## src/rtl/msio_pkg.sv

```systemverilog
// ---------------------------------------------------------------------------
// msio_pkg
// Shared definitions for the simple-machine datapath and its I/O engine:
//   - ALU operation codes (alu_op_t)
//   - memory address mux selections (mx_sel_t)
//   - I/O engine states (io_state_t)
//   - fixed instruction-field geometry used to locate cop and the port field
// No ports; imported by msio_alu and msio_datapath.
// ---------------------------------------------------------------------------
package msio_pkg;

    typedef enum logic [2:0] {
        ALU_ADD    = 3'd0,
        ALU_SUB    = 3'd1,
        ALU_AND    = 3'd2,
        ALU_OR     = 3'd3,
        ALU_XOR    = 3'd4,
        ALU_PASS_A = 3'd5,
        ALU_PASS_B = 3'd6,
        ALU_SHL1   = 3'd7
    } alu_op_t;

    typedef enum logic [1:0] {
        MX_PC   = 2'd0,
        MX_ZERO = 2'd1,
        MX_SRC  = 2'd2,
        MX_DST  = 2'd3
    } mx_sel_t;

    typedef enum logic [1:0] {
        IO_IDLE    = 2'd0,
        IO_RD_WAIT = 2'd1,
        IO_WR_WAIT = 2'd2
    } io_state_t;

    // The opcode occupies the top COP_W bits of IR; the port-number field
    // starts immediately below it, so its MSB sits PORT_GAP bits under the
    // word MSB.
    localparam int COP_W    = 4;
    localparam int PORT_GAP = 4;

endpackage

```

## src/rtl/msio_alu.sv

```systemverilog
// ---------------------------------------------------------------------------
// msio_alu
// Purely combinational ALU for the simple-machine datapath.
// Ports:
//   op     in  3       operation code (msio_pkg::alu_op_t encoding)
//   a, b   in  DATA_W  operands
//   result out DATA_W  operation result
//   z      out 1       result is zero
//   n      out 1       result MSB (negative)
//   c      out 1       carry (ADD), borrow (SUB), shifted-out bit (SHL1), else 0
// ---------------------------------------------------------------------------
module msio_alu
    import msio_pkg::*;
#(
    parameter int DATA_W = 16
) (
    input  logic [2:0]        op,
    input  logic [DATA_W-1:0] a,
    input  logic [DATA_W-1:0] b,
    output logic [DATA_W-1:0] result,
    output logic              z,
    output logic              n,
    output logic              c
);

    // SUB reports a borrow, i.e. c=1 exactly when A<B as unsigned numbers,
    // which is the inverse of the raw adder carry of A + ~B + 1.
    always_comb begin
        result = '0;
        c      = 1'b0;
        case (alu_op_t'(op))
            ALU_ADD:    {c, result} = {1'b0, a} + {1'b0, b};
            ALU_SUB: begin
                result = a - b;
                c      = (a < b);
            end
            ALU_AND:    result = a & b;
            ALU_OR:     result = a | b;
            ALU_XOR:    result = a ^ b;
            ALU_PASS_A: result = a;
            ALU_PASS_B: result = b;
            ALU_SHL1: begin
                result = {a[DATA_W-2:0], 1'b0};
                c      = a[DATA_W-1];
            end
            default: begin
                result = '0;
                c      = 1'b0;
            end
        endcase
    end

    assign z = (result == '0);
    assign n = result[DATA_W-1];

endmodule

```

## src/rtl/msio_datapath.sv

```systemverilog
// ---------------------------------------------------------------------------
// msio_datapath
// Datapath of the simple-machine CPU: PC, IR, A, B, ALU, Z/N/C flags and the
// external memory port, plus a registered I/O engine that moves words between
// port_addr and the datapath with valid/ready handshakes. While the engine is
// busy every architectural write (registers, flags, memory) is suppressed.
// Ports:
//   clk, rst                 clock (rising edge), async active-high reset
//   mx_sel[2]                address mux: PC / zero / IR src / IR dst
//   alu_op[3]                ALU operation
//   le                       memory write request
//   pc_w, ir_w, a_w, b_w     register load enables
//   flags_w                  load Z/N/C from the ALU
//   mx_memio                 memory write data: 0=ALU, 1=io_buf
//   io_rd_req, io_wr_req     start input / output transfer
//   cop[4]                   opcode field of IR
//   fz, fn, fc               flags
//   io_busy                  I/O engine not idle
//   mem_addr, mem_we, mem_wdata, mem_rdata   memory port
//   port_addr[PORT_W]        port number latched at request
//   in_data, in_valid, in_ready              input handshake
//   out_data, out_valid, out_ready           output handshake
// ---------------------------------------------------------------------------
module msio_datapath
    import msio_pkg::*;
#(
    parameter int DATA_W = 16,
    parameter int ADDR_W = 7,
    parameter int PORT_W = 5
) (
    input  logic              clk,
    input  logic              rst,
    input  logic [1:0]        mx_sel,
    input  logic [2:0]        alu_op,
    input  logic              le,
    input  logic              pc_w,
    input  logic              ir_w,
    input  logic              a_w,
    input  logic              b_w,
    input  logic              flags_w,
    input  logic              mx_memio,
    input  logic              io_rd_req,
    input  logic              io_wr_req,
    output logic [COP_W-1:0]  cop,
    output logic              fz,
    output logic              fn,
    output logic              fc,
    output logic              io_busy,
    output logic [ADDR_W-1:0] mem_addr,
    output logic              mem_we,
    output logic [DATA_W-1:0] mem_wdata,
    input  logic [DATA_W-1:0] mem_rdata,
    output logic [PORT_W-1:0] port_addr,
    input  logic [DATA_W-1:0] in_data,
    input  logic              in_valid,
    output logic              in_ready,
    output logic [DATA_W-1:0] out_data,
    output logic              out_valid,
    input  logic              out_ready
);

    localparam int SRC_MSB  = 2*ADDR_W - 1;
    localparam int SRC_LSB  = ADDR_W;
    localparam int DST_MSB  = ADDR_W - 1;
    localparam int PORT_MSB = DATA_W - 1 - PORT_GAP;

    localparam logic [ADDR_W-1:0] ADDR_ONE = {{(ADDR_W-1){1'b0}}, 1'b1};

    logic [ADDR_W-1:0] pc;
    logic [DATA_W-1:0] ir;
    logic [DATA_W-1:0] reg_a;
    logic [DATA_W-1:0] reg_b;
    logic [DATA_W-1:0] io_buf;

    logic [DATA_W-1:0] alu_result;
    logic              alu_z;
    logic              alu_n;
    logic              alu_c;

    io_state_t state;
    io_state_t state_next;
    logic      start_rd;
    logic      start_wr;
    logic      rd_done;

    assign cop = ir[DATA_W-1 -: COP_W];

    // Address mux; the PC increment is taken from this mux so that jumps
    // through the IR fields land on (field + 1).
    always_comb begin
        mem_addr = pc;
        case (mx_sel_t'(mx_sel))
            MX_PC:   mem_addr = pc;
            MX_ZERO: mem_addr = '0;
            MX_SRC:  mem_addr = ir[SRC_MSB:SRC_LSB];
            MX_DST:  mem_addr = ir[DST_MSB:0];
            default: mem_addr = pc;
        endcase
    end

    msio_alu #(
        .DATA_W (DATA_W)
    ) u_alu (
        .op     (alu_op),
        .a      (reg_a),
        .b      (reg_b),
        .result (alu_result),
        .z      (alu_z),
        .n      (alu_n),
        .c      (alu_c)
    );

    assign mem_we    = le & ~io_busy;
    assign mem_wdata = mx_memio ? io_buf : alu_result;

    // Architectural registers and flags; all loads are frozen while the I/O
    // engine holds the datapath stalled.
    always_ff @(posedge clk or posedge rst) begin
        if (rst) begin
            pc    <= '0;
            ir    <= '0;
            reg_a <= '0;
            reg_b <= '0;
            fz    <= 1'b0;
            fn    <= 1'b0;
            fc    <= 1'b0;
        end else if (!io_busy) begin
            if (pc_w) pc <= mem_addr + ADDR_ONE;
            if (ir_w) ir <= mem_rdata;
            if (a_w)  reg_a <= mem_rdata;
            if (b_w)  reg_b <= mem_rdata;
            if (flags_w) begin
                fz <= alu_z;
                fn <= alu_n;
                fc <= alu_c;
            end
        end
    end

    // I/O engine state register.
    always_ff @(posedge clk or posedge rst) begin
        if (rst) begin
            state <= IO_IDLE;
        end else begin
            state <= state_next;
        end
    end

    // I/O engine next state and handshake outputs. A read request wins over
    // a simultaneous write request; the write is simply dropped.
    always_comb begin
        state_next = state;
        start_rd   = 1'b0;
        start_wr   = 1'b0;
        rd_done    = 1'b0;
        io_busy    = 1'b1;
        in_ready   = 1'b0;
        out_valid  = 1'b0;
        case (state)
            IO_IDLE: begin
                io_busy = 1'b0;
                if (io_rd_req) begin
                    start_rd   = 1'b1;
                    state_next = IO_RD_WAIT;
                end else if (io_wr_req) begin
                    start_wr   = 1'b1;
                    state_next = IO_WR_WAIT;
                end
            end
            IO_RD_WAIT: begin
                in_ready = 1'b1;
                if (in_valid) begin
                    rd_done    = 1'b1;
                    state_next = IO_IDLE;
                end
            end
            IO_WR_WAIT: begin
                out_valid = 1'b1;
                if (out_ready) begin
                    state_next = IO_IDLE;
                end
            end
            default: begin
                io_busy    = 1'b0;
                state_next = IO_IDLE;
            end
        endcase
    end

    // I/O data registers: port number and outgoing word are captured on the
    // request cycle, so out_data cannot move while out_valid is high.
    always_ff @(posedge clk or posedge rst) begin
        if (rst) begin
            port_addr <= '0;
            out_data  <= '0;
            io_buf    <= '0;
        end else begin
            if (start_rd || start_wr) port_addr <= ir[PORT_MSB -: PORT_W];
            if (start_wr)             out_data  <= mem_rdata;
            if (rd_done)              io_buf    <= in_data;
        end
    end

endmodule

```

## config.mk

```make
export PLATFORM = asap7
export DESIGN_NAME = msio_datapath
export DESIGN_NICKNAME = d
export VERILOG_FILES = /design/src/rtl/msio_pkg.sv /design/src/rtl/msio_alu.sv /design/src/rtl/msio_datapath.sv
export SDC_FILE = /design/constraint.sdc
export NUM_CORES = 1
export LEC_CHECK = 0
export ABC_AREA = 1
export BUFFER_PORTS_ARGS = -buffer_cell BUFx2_ASAP7_75t_R
export CORE_ASPECT_RATIO = 1.5
export CORE_MARGIN = 1
export CORE_UTILIZATION = 40
export CORNER = TC
export CTS_BUF_LIST = BUFx4_ASAP7_75t_R
export DETAILED_ROUTE_END_ITERATION = 8
export SLEW_MARGIN = 40
export SYNTH_ARGS = -nofsm -noshare
export SYNTH_HDL_FRONTEND = slang
export SYNTH_SLANG_ARGS = --single-unit
```

## constraint.sdc

```tcl
# times in ps, capacitances in fF
create_clock -name clk -period 500 [get_ports clk]
set_input_delay 25 -clock clk [delete_from_list [all_inputs] [get_ports clk]]
set_output_delay 25 -clock clk [all_outputs]
set_load 1 [all_outputs]
```

==> run metrics, run 1 <==
fillcell total ~1600; CTS tree built; Period Utilization, post-route 0.944; FP Rows 77; Final ANT Viol Nets 0; PnR worst setup slack approximately 28 ps; Clock Skew 5.17 ps; cell family with most CP delay compound AO/OA/AOI/OAI gates; Horiz. Die Dim 15.9 um; sequential power share 0.272; Total Neg Setup Slack 0 ps; Synth cell types 42; status finished, final reports clean; Critical Path Sink Type output pin; P per Cell Area ~13000 mW/mm^2; WS Path Type flip-flop to output pin; Vias ~8800; syn avg cell area 0.121 sq um; RSZ-0062 raised after global routing no; total of max-cap violations 0; global-route wire length before repair 4290 um; Rel. slew slack 0.499; Nets 1278; leak pwr around 90 nW; Buf/Inv on CP 1; Layout Area Growth over Synthesis 18.8%; Logic pwr share 0.653; final critical-path required period 472 ps; non-filler instance count after layout roughly 1400; Hold Fails Final Rpt 0; Reg2Reg Launch Point reg_a[0]; peak supply drop ~2900 uV; DRT Wirelength 2720 um; crit path capture mem_wdata[10]; cts repair resizes 0; Fmax achieved roughly 2100 MHz; Seq cells post-synth 97; Net Sw Frac 0.500; fraction of layout cells with a size suffix above 1 0.302; die area between 300 and 400 sq um; Placement Setup Slack 82.0 ps; 1st-iter DRT viols approximately 150; CTS max path bufs 2; Max stage delay on crit path 90 ps; Final Power 1.79 mW; setup violators final 0; Residual DRC 0; CP Cell Sequence NOR2x2, FAx1, OA21x2, OAI21x1, AOI21x1, NOR2x1, OR2x2, XOR2x1, AOI21x1, NAND2x1, AO21x1, BUFx2; area of the mapped netlist 117 sq um; Top cell by count, worst path AOI21x1; post-route cell area 139 sq um; largest net degree at the start of global routing 55; Avg WL per Cell 1.96 um; synthesized instance count 961; first-pass iteration count of the detailed router 4; CTS buffer count 9; placed cells 1272; Worst-Margin Slew 160 ps; Via density 6.33; GPL Wtd Cong 0.547; design internal power 0.894 mW; vias in the first global route 8331; clock latency on the worst-skew pair 73 ps; core area 289 sq um; Critical Path Start reg_a[0]; I/O pins 105; Worst path depth 12; worst r2r path cells 13; sequential area share after synthesis 0.315; Die Y 22.9 um; CTS sink count slightly below 100; CP required 475 ps; Ys Warns 1; reg-to-reg slack, setup 110 ps; wire length on M4 191 um; clock share of power 0.075; GRT Util Overall 0.0934; antenna cells 0; prevailing post-synth register cell DFFASRHQNx1; clk slew on worst S/H paths 32 ps; initial core utilization 0.404; crit path launch type flip-flop; Worst R2R End fz; H-tree depth 3; share of flip-flops with an asynchronous set or reset 1.00; hold slack 6.00 ps; Critical-path top delay cell DFFASRHQNx1; worst-path fanout max 5; number of port buffers 104; Util after Layout 0.480; Root Driver BUFx4; Placed Instance Area 129 sq um; worst hold-check path type input pin to flip-flop; post-DP HPWL 2140 um; routed length on M3 1490 um; sw power approximately 0.9 mW; Slew Limit Fails 0; global route overflow 0; wl on M2 973 um; WP data arrival 447 ps
[logic make-up (layout without fill, tap and decap cells)]
| family | after synthesis | after routing | share of synthesized area |
|---|---|---|---|
| other | 1 | 97 | 0.000375 |
| buffers and inverters | 191 | 366 | 0.0933 |
| AO/OA/AOI/OAI | 276 | 276 | 0.253 |
| adder cells (fa/ha/maj) | 7 | 7 | 0.00851 |
| flip-flops | 97 | 97 | 0.315 |
| XOR/XNOR | 16 | 16 | 0.0228 |
| AND/OR/NAND/NOR | 373 | 373 | 0.307 |
[worst min-delay path by stage]
stage / from / to / slack (ps) / cells after the start
after floorplan: mem_rdata[10] / ir[10] / 33 / 1
after global placement: in_data[7] / io_buf[7] / 51 / 2
after detailed placement: in_data[10] / io_buf[10] / 51 / 2
after CTS: in_data[11] / io_buf[11] / 0.2 / 4
after global routing: mem_rdata[5] / reg_b[5] / 2 / 4
final: io_rd_req / state[0] / 6 / 5
[synthesized netlist by cell type (2+ instances only)]
cell type	n	share of area
NAND3x1	13	0.018
OR3x1	12	0.0090
DFFASRHQNx1	97	0.32
INVx4	3	0.0023
AOI211x1	3	0.0045
INVx3	2	0.0013
BUFx2	33	0.021
INVx2	18	0.0090
OAI22x1	3	0.0038
AO32x1	10	0.010
AOI22x1	10	0.013
OAI21x1	40	0.040
XNOR2x1	2	0.0030
OR2x2	4	0.0030
BUFx4f	4	0.0040
MAJx2	6	0.0068
OA21x2	26	0.023
AND2x2	37	0.028
AO21x1	114	0.086
BUFx3	7	0.0053
XOR2x2	10	0.014
NOR3x1	3	0.0041
NOR2x1	153	0.11
AO22x1	4	0.0045
XOR2x1	4	0.0060
INVx1	119	0.045
AO221x1	9	0.011
BUFx6f	5	0.0063
AND3x2	2	0.0018
AND4x1	2	0.0018
OA211x2	4	0.0040
AND3x1	12	0.0090
AOI21x1	51	0.051
NAND2x2	14	0.018
NAND2x1	101	0.076
NOR2x2	18	0.023
[flip-flops by register name (all words and copies together), names as in the netlist, 2 cells and up]
| signal | flops |
|---|---|
| io_buf | 16 |
| state | 2 |
| reg_a | 16 |
| ir | 16 |
| out_data | 16 |
| pc | 7 |
| reg_b | 16 |
| port_addr | 5 |
[per-layer routing]
metal | up-vias | part of all wire | global-route usage
M1 | 3512 | - | -
M2 | 4886 | 0.36 | 0.195
M3 | 321 | 0.55 | 0.207
M4 | 53 | 0.070 | 0.0226
M5 | 0 | 0.023 | 0.0261
M6 | 0 | 0 | 0
M7 | - | 0 | 0
[cell usage in the layout (no fill, tap or decap), types with 3 or more instances in the layout]
cell         netlist  routed
BUFx2             33     197
NOR2x1           153     153
INVx1            119     117
AO21x1           114     114
NAND2x1          101     101
DFFASRHQNx1       97      97
TIEHIx1            1      97
AOI21x1           51      51
OAI21x1           40      40
AND2x2            37      37
OA21x2            26      26
INVx2             18      19
NOR2x2            18      18
NAND2x2           14      14
NAND3x1           13      13
OR3x1             12      12
AND3x1            12      12
XOR2x2            10      10
AOI22x1           10      10
AO32x1            10      10
AO221x1            9       9
BUFx4              0       9
BUFx3              7       7
MAJx2              6       6
INVx3              2       4
INVx4              3       4
XOR2x1             4       4
OR2x2              4       4
AO22x1             4       4
OA211x2            4       4
NOR3x1             3       3
AOI211x1           3       3
OAI22x1            3       3
BUFx6f             5       3
[cell type report]
type,count,area [sq um],share of cell area
inverter,142,6.71,0.0484
sequential,97,36.8,0.265
clock inverter,7,0.977,0.00705
tie,97,4.24,0.0306
tap,154,4.49,0.0324
timing repair buffer,208,15.5,0.112
multi-input combinational,672,68.9,0.497
clock buffer,9,0.919,0.00663
[power by group through the flow]
stage | combinational [mW] | sequential, mW | clock (mW)
3_3_place_gp | 1.12 | 0.501 | 0
6_report | 1.17 | 0.487 | 0.134
3_5_place_dp | 1.13 | 0.502 | 0
4_1_cts | 1.16 | 0.492 | 0.137
2_1_floorplan | 1.01 | 0.472 | 0
5_1_grt | 1.23 | 0.496 | 0.144
[worst register-to-register path: stages, from the launching register on]
cell and delay (ps):
DFFASRHQNx1 90, NOR2x2 30, FAx1 34, OA21x2 30, OAI21x1 14, AOI21x1 27
NOR2x1 23, OR2x2 29, XOR2x1 26, AOI21x1 15, NAND2x1 15, NOR2x1 16
NAND3x1 12, OAI21x1 13
[what timing repair did]
action / in CTS / in global routing
setup buffers: 2 / 3
hold endpoints to repair: 132 / 8
endpoints found under the setup margin: 1 / 1
hold buffers: 85 / 8
pin swaps: 0 / 0
Note: power is estimated with default switching activity, not from simulation.
==> run 2, diff against run 1 <==
ABC_AREA = default   (was 1)
==> run metrics, run 2 <==
Fmax achieved 1980 MHz (-6.4%); core area 276 sq um (-4.5%); Avg WL per Cell 2.09 um (+6.8%); most frequent cells in the layout 194 x BUFx2, 115 x OA21x2, 97 x DFFASRHQNx1, 97 x TIEHIx1, 96 x AO21x1; H-tree depth 3 (unchanged); dominant cell type by area after synthesis DFFASRHQNx1; syn avg cell area 0.128 sq um (+5.8%); most frequent cell after synthesis OA21x2; hold slack 4.75 ps (-1.25 ps); Seq cells post-synth 97 (unchanged); first-pass iteration count of the detailed router 4 (unchanged); clk slew on worst S/H paths 34 ps (+2 ps); post-DP HPWL 2100 um (-2.2%); Period Utilization, post-route 1.01 (+0.0644); failing checks setup timing; CTS buffer count 9 (unchanged); RSZ-0062 raised after global routing yes; Die Y 22.5 um (-1.9%); DRT Wirelength 2770 um (+2.1%); status finished with violations; prevailing post-synth register cell DFFASRHQNx1; Nets 1220 (-4.5%); area of the mapped netlist 112 sq um (-4.1%); proportion of netlist area held by the largest area contributor 0.329 (+0.0135); worst r2r path cells 13 (unchanged); Rel. slew slack 0.496 (-0.00295); Highest Signal Layer M5; routed length on M3 1500 um (+0.54%); commonest non-fill, non-tap cell in the layout BUFx2; CP required 475 ps (about the same); final critical-path required period 504 ps (+32.2 ps); Worst Hold End io_buf[8]; setup violators final 1 (+1); Worst-Margin Slew 161 ps (+0.945 ps); total of max-cap violations 0 (unchanged); Layout Area Growth over Synthesis 23.8%; crit path launch type flip-flop; CTS tree built; Hold Path Origin in_data[8]; Top cell by count, worst path OA211x2; wire length on M4 191 um (unchanged); top cells by count, synth 115 x OA21x2, 97 x AO21x1, 97 x DFFASRHQNx1; worst-path fanout max 4 (-1); register area 36.8 sq um (unchanged); CP Cell Sequence BUFx3, OA211x2, AOI211x1, AO221x1, NAND2x1, OA211x2, MAJx2, OA211x2, AO21x1, AO21x1, OA21x2, BUFx3; Critical Path Sink Type output pin; initial core utilization 0.406 (+0.00165); Horiz. Die Dim 15.6 um (-1.8%); antenna cells 0 (unchanged); Clock Skew 6.38 ps (+1.22 ps); 1st-iter DRT viols 210 (+41%); Ys Warns 1 (unchanged); GPL Wtd Cong 0.543 (-0.77%); Reg2Reg Launch Point reg_a[1]; Hold Fails Final Rpt 0 (unchanged); wl on M2 1040 um (+6.5%); peak supply drop 3420 uV (+16%); CTS sink count 97 (unchanged); Via density 6.82 (+7.8%); WS Path Type flip-flop to output pin; Synth cell types 39 (-7.1%); reg-to-reg slack, setup 44 ps (-66 ps); Residual DRC 0 (unchanged); synthesized instance count 871 (-9.4%); PnR worst setup slack -4.16 ps (-32.2 ps); fillcell total 1509 (-6.9%); Root Driver BUFx4; share of flip-flops with an asynchronous set or reset 1.00 (unchanged); Final Power 2.19 mW (+22%); CTS max path bufs 2 (unchanged); Vias 9033 (+3.0%); fraction of layout cells with a size suffix above 1 0.494 (+0.192); Max stage delay on crit path 67 ps (-23 ps); largest net degree at the start of global routing 73 (+33%); Critical-path top delay cell DFFASRHQNx1; Slew Limit Fails 0 (unchanged); global route overflow 0 (unchanged); leak pwr 98.2 nW (+7.0%); number of port buffers 104 (unchanged); P per Cell Area 15800 mW/mm^2 (+22%); footprint of the multi-input gates 64.9 sq um (-5.8%); sequential area share after synthesis 0.329 (+0.0135); Final ANT Viol Nets 0 (unchanged); global-route wire length before repair 4260 um (-0.75%); clock latency on the worst-skew pair 73 ps (about the same); Hold Path Depth 4 (-1); FP Rows 75 (-2.6%); GRT Util Overall 0.0952 (+0.00186); die area 352 sq um (-3.7%); I/O pins 105 (unchanged); WP data arrival 479 ps (+32 ps); vias in the first global route 8134 (-2.4%); worst hold-check path type input pin to flip-flop; Worst R2R End fz; ranking of synthesized cells by area DFFASRHQNx1 33%, OA21x2 10%, AO21x1 7.6%, NAND2x1 7.2%, BUFx2 4.2%
-- run 2: cell types whose count changed after synthesis, moves of 14 or more --
cell / previous run / this run
NOR2x1: 153 / 14
OA21x2: 26 / 115
INVx1: 119 / 86
BUFx2: 33 / 65
OAI21x1: 40 / 10
XNOR2x2: 0 / 29
OA211x2: 4 / 32
AOI21x1: 51 / 30
NOR2x2: 18 / 0
AO21x1: 114 / 97
INVx2: 18 / 1
MAJx2: 6 / 20
NAND2x2: 14 / 0
-- run 2: how the worst max path moves through the flow --
| stage | startpoint | to | slack [ps] | cells after the start |
|---|---|---|---|---|
| final | reg_b[1] | mem_wdata[15] | -4 | 12 |
| after global routing | reg_b[1] | mem_wdata[15] | -22 | 12 |
| after CTS | reg_b[1] | mem_wdata[15] | -10 | 12 |
| after detailed placement | reg_a[1] | fz | 40 | 12 |
| after global placement | reg_a[2] | mem_wdata[15] | 39 | 11 |
| after floorplan | reg_b[1] | fz | 45 | 13 |
-- run 2: metrics by stage --
stage | utilization | instance area (sq um) | cells | setup TNS [ps] | worst slack [ps]
floorplan | - | 116 | 967 | 0 | 45.4
global placement | 0.449 | 124 | 1164 | 0 | 39.1
detailed placement | 0.450 | 124 | 1166 | 0 | 40.0
CTS | 0.492 | 135 | 1296 | -10.5 | -10.5
global route | 0.502 | 138 | 1324 | -29.7 | -21.7
finish | 0.502 | 138 | 1324 | -4.16 | -4.16
-- run 2: cells by family (layout without fill, tap and decap cells) --
family,count (synthesis),in the layout,synth area share
DFF,97,97,0.329
AOI/OAI and AO/OA,333,333,0.323
other,1,97,0.000391
xor gates and xnor gates,49,49,0.0710
and+or+nand+nor,201,201,0.159
buffers and inverters,169,376,0.0917
adders and majority gates,21,21,0.0253
-- run 2: report_power, final --
part / total (mW) / switching (mW) / internal, mW
combinational: 1.55 / 0.680 / 0.867
sequential: 0.507 / 0.103 / 0.404
clock: 0.135 / 0.0922 / 0.0424
total: 2.19 / 0.875 / 1.31
-- run 2: critical path, delay by kind of cell (launching register included) --
| family | cells | cell delay [ps] |
|---|---|---|
| AOI/OAI and AO/OA | 8 | 255 |
| DFF | 1 | 67 |
| adders and majority gates | 1 | 30 |
| and+or+nand+nor | 1 | 11 |
| buffers and inverters | 2 | 43 |
-- run 2: final cells by class --
cell class	count	area share
clock buffers	9	0.00664
clock inverters	7	0.0101
inverters	87	0.0280
multi-input cells	604	0.469
flip-flops and latches	97	0.266
well taps	150	0.0316
tie cells	97	0.0307
repair buffers	273	0.158
-- run 2: layer usage --
metal,vias up,track usage
M1,3465,-
M7,-,0
M6,0,0
M2,5103,0.204
M3,412,0.210
M4,53,0.0241
M5,0,0.0219
-- run 2: timing repair --
item	4_1_cts	5_1_grt
gates resized for setup	2	5
pin swaps	9	10
endpoints found under the setup margin	4	3
hold buffers	76	16
setup buffers	38	10
hold endpoints to repair	156	16
==> run 3, diff against run 2 <==
==> constraint.sdc (replaced) <==
# times in ps, capacitances in fF
create_clock -name clk -period 500 [get_ports clk]
set_input_delay 50 -clock clk [delete_from_list [all_inputs] [get_ports clk]]
set_output_delay 50 -clock clk [all_outputs]
set_load 1 [all_outputs]
==> run metrics, run 3 (synthesized netlist as in run 2, its figures left out) <==
Final ANT Viol Nets 0 (unchanged); commonest non-fill, non-tap cell in the layout BUFx2; Placed Instance Area 126 sq um (+1.3%); CTS max path bufs 2 (unchanged); Vias 8854 (-2.0%); leak pwr 94.3 nW (-3.9%); DRT Wirelength 2720 um (-1.8%); Layout Area Growth over Synthesis 19.7%; global-route wire length before repair 4230 um (-0.77%); Util after Layout 0.485 (-0.0167); CTS buffer count 9 (unchanged); Placement Setup Slack 24.2 ps (-15.8 ps); core area 276 sq um (unchanged); Hold Fails Final Rpt 0 (unchanged); GRT Util Overall 0.0945 (-0.000692); WS Path Type flip-flop to output pin; fraction of layout cells with a size suffix above 1 0.466 (-0.0276); busiest layer in global routing M3; Nets 1163 (-4.7%); CP required 450 ps (-25 ps); Clock Skew 5.03 ps (-1.35 ps); P per Cell Area 16400 mW/mm^2 (+3.9%); final critical-path required period 526 ps (+22.0 ps); Reg2Reg Launch Point reg_b[2]; I/O pins 105 (unchanged); worst-path fanout max 5 (+1); antenna cells 0 (unchanged); clock latency on the worst-skew pair 70 ps (-2 ps); 1st-iter DRT viols 152 (-28%); setup violators final 3 (+2); number of port buffers 104 (unchanged); FP Rows 75 (unchanged); H-tree depth 3 (unchanged); Global Route M3 Usage 0.210 (-0.000422); GPL Wtd Cong 0.561 (+3.2%); Fmax achieved 1900 MHz (-4.2%); Horiz. Die Dim 15.6 um (unchanged); Total Neg Setup Slack -45.4 ps (-41.2 ps); reg-to-reg slack, setup 24 ps (-20 ps); PnR worst setup slack -26.1 ps (-22.0 ps); fillcell total 1520 (+0.73%); Rel. slew slack 0.473 (-0.0228); worst hold-check path type input pin to asynchronous set/reset pin; Residual DRC 0 (unchanged); Root Driver BUFx4; most frequent cells in the layout 133 x BUFx2, 115 x OA21x2, 97 x DFFASRHQNx1, 97 x TIEHIx1, 96 x AO21x1; crit path launch type flip-flop; total of max-cap violations 0 (unchanged); WP data arrival 476 ps (-3 ps); global route overflow 0 (unchanged); first-pass iteration count of the detailed router 3 (-1); Via density 6.99 (+2.4%); Critical Path Sink Type output pin; clk slew on worst S/H paths 30 ps (-4 ps); peak supply drop 3520 uV (+3.0%); initial core utilization 0.406 (unchanged); post-route cell area 134 sq um (-3.3%); CTS tree built; Worst-Margin Slew 169 ps (+7.29 ps); post-DP HPWL 2140 um (+2.2%); largest net degree at the start of global routing 47 (-36%); Die Y 22.5 um (unchanged); GRT M2 Usage 0.199 (-0.00474); Period Utilization, post-route 1.05 (+0.0440); die area 352 sq um (unchanged); RSZ-0062 raised after global routing yes; worst r2r path cells 14 (+1); status finished with violations; M4 usage 0.0294 (+0.00527); Slew Limit Fails 0 (unchanged); Worst R2R End fz; CTS sink count 97 (unchanged); Avg WL per Cell 2.15 um (+2.6%); vias in the first global route 8017 (-1.4%); failing checks setup timing
==> run 3: changes by cell type in the layout (fill, tap and decap cells not counted), moves of 2 or more <==
cell	change
INVx3	+2
BUFx6f	+4
BUFx2	-61
INVx4	-2
CKINVDCx6p67	-3
==> run 3: worst max-delay path by stage <==
| stage | startpoint | to | slack [ps] | cells after the start |
|---|---|---|---|---|
| after floorplan | reg_b[1] | fz | 45 | 13 |
| after global placement | reg_a[1] | mem_wdata[15] | 27 | 11 |
| after detailed placement | reg_a[1] | mem_wdata[15] | 24 | 11 |
| after CTS | reg_b[3] | mem_wdata[15] | -35 | 12 |
| after global routing | reg_b[3] | mem_wdata[15] | -44 | 11 |
| final | reg_b[3] | mem_wdata[15] | -26 | 12 |
==> run 3: timing repair <==
item / 4_1_cts / 5_1_grt
endpoints found under the hold margin: 74 / 13
pin swaps: 14 / 7
setup buffers: 27 / 12
resized for setup: 5 / 5
setup endpoints to repair: 8 / 9
hold buffers: 29 / 5
==> run 3: stage by stage <==
stage | total power [mW] | hold WS [ps] | cells
6_report | 2.20 | 6.26 | 1267
5_1_grt | 2.28 | 2.12 | 1267
4_1_cts | 2.15 | 0.267 | 1250
3_5_place_dp | 1.94 | 58.2 | 1178
3_3_place_gp | 1.94 | 57.7 | 1174
2_1_floorplan | 1.75 | 55.2 | 967
==> run 3: metal layers <==
layer / vias to the layer above / wire [um]
M7: - / 0
M6: 0 / 0
M5: 0 / 50
M4: 48 / 200
M3: 418 / 1470
M2: 5034 / 998
M1: 3354 / -
==> run 3: critical path, stage by stage, from the launching register on <==
cell	delay, ps
DFFASRHQNx1	84
BUFx3	33
NOR2x1	13
MAJx2	27
AO221x1	38
NAND2x1	12
OA211x2	38
MAJx2	30
OA211x2	36
AO21x1	25
AO21x1	25
OA21x2	26
BUFx3	18
==> run 3: report_power, final <==
group | switching [mW] | leakage [nW] | internal [mW] | total [mW]
sequential | 0.103 | 18.2 | 0.405 | 0.508
clock | 0.0848 | 1.80 | 0.0422 | 0.127
combinational | 0.684 | 74.3 | 0.879 | 1.56
==> run 3: layout make-up <==
cell class / count / area, sq um / share of cell area
clock inverters: 6 / 0.729 / 0.00545
inverters: 87 / 3.86 / 0.0289
multi-input cells: 604 / 64.7 / 0.484
flip-flops and latches: 97 / 36.8 / 0.275
clock buffers: 10 / 1.02 / 0.00763
repair buffers: 216 / 18.0 / 0.135
tie cells: 97 / 4.24 / 0.0317
well taps: 150 / 4.37 / 0.0327
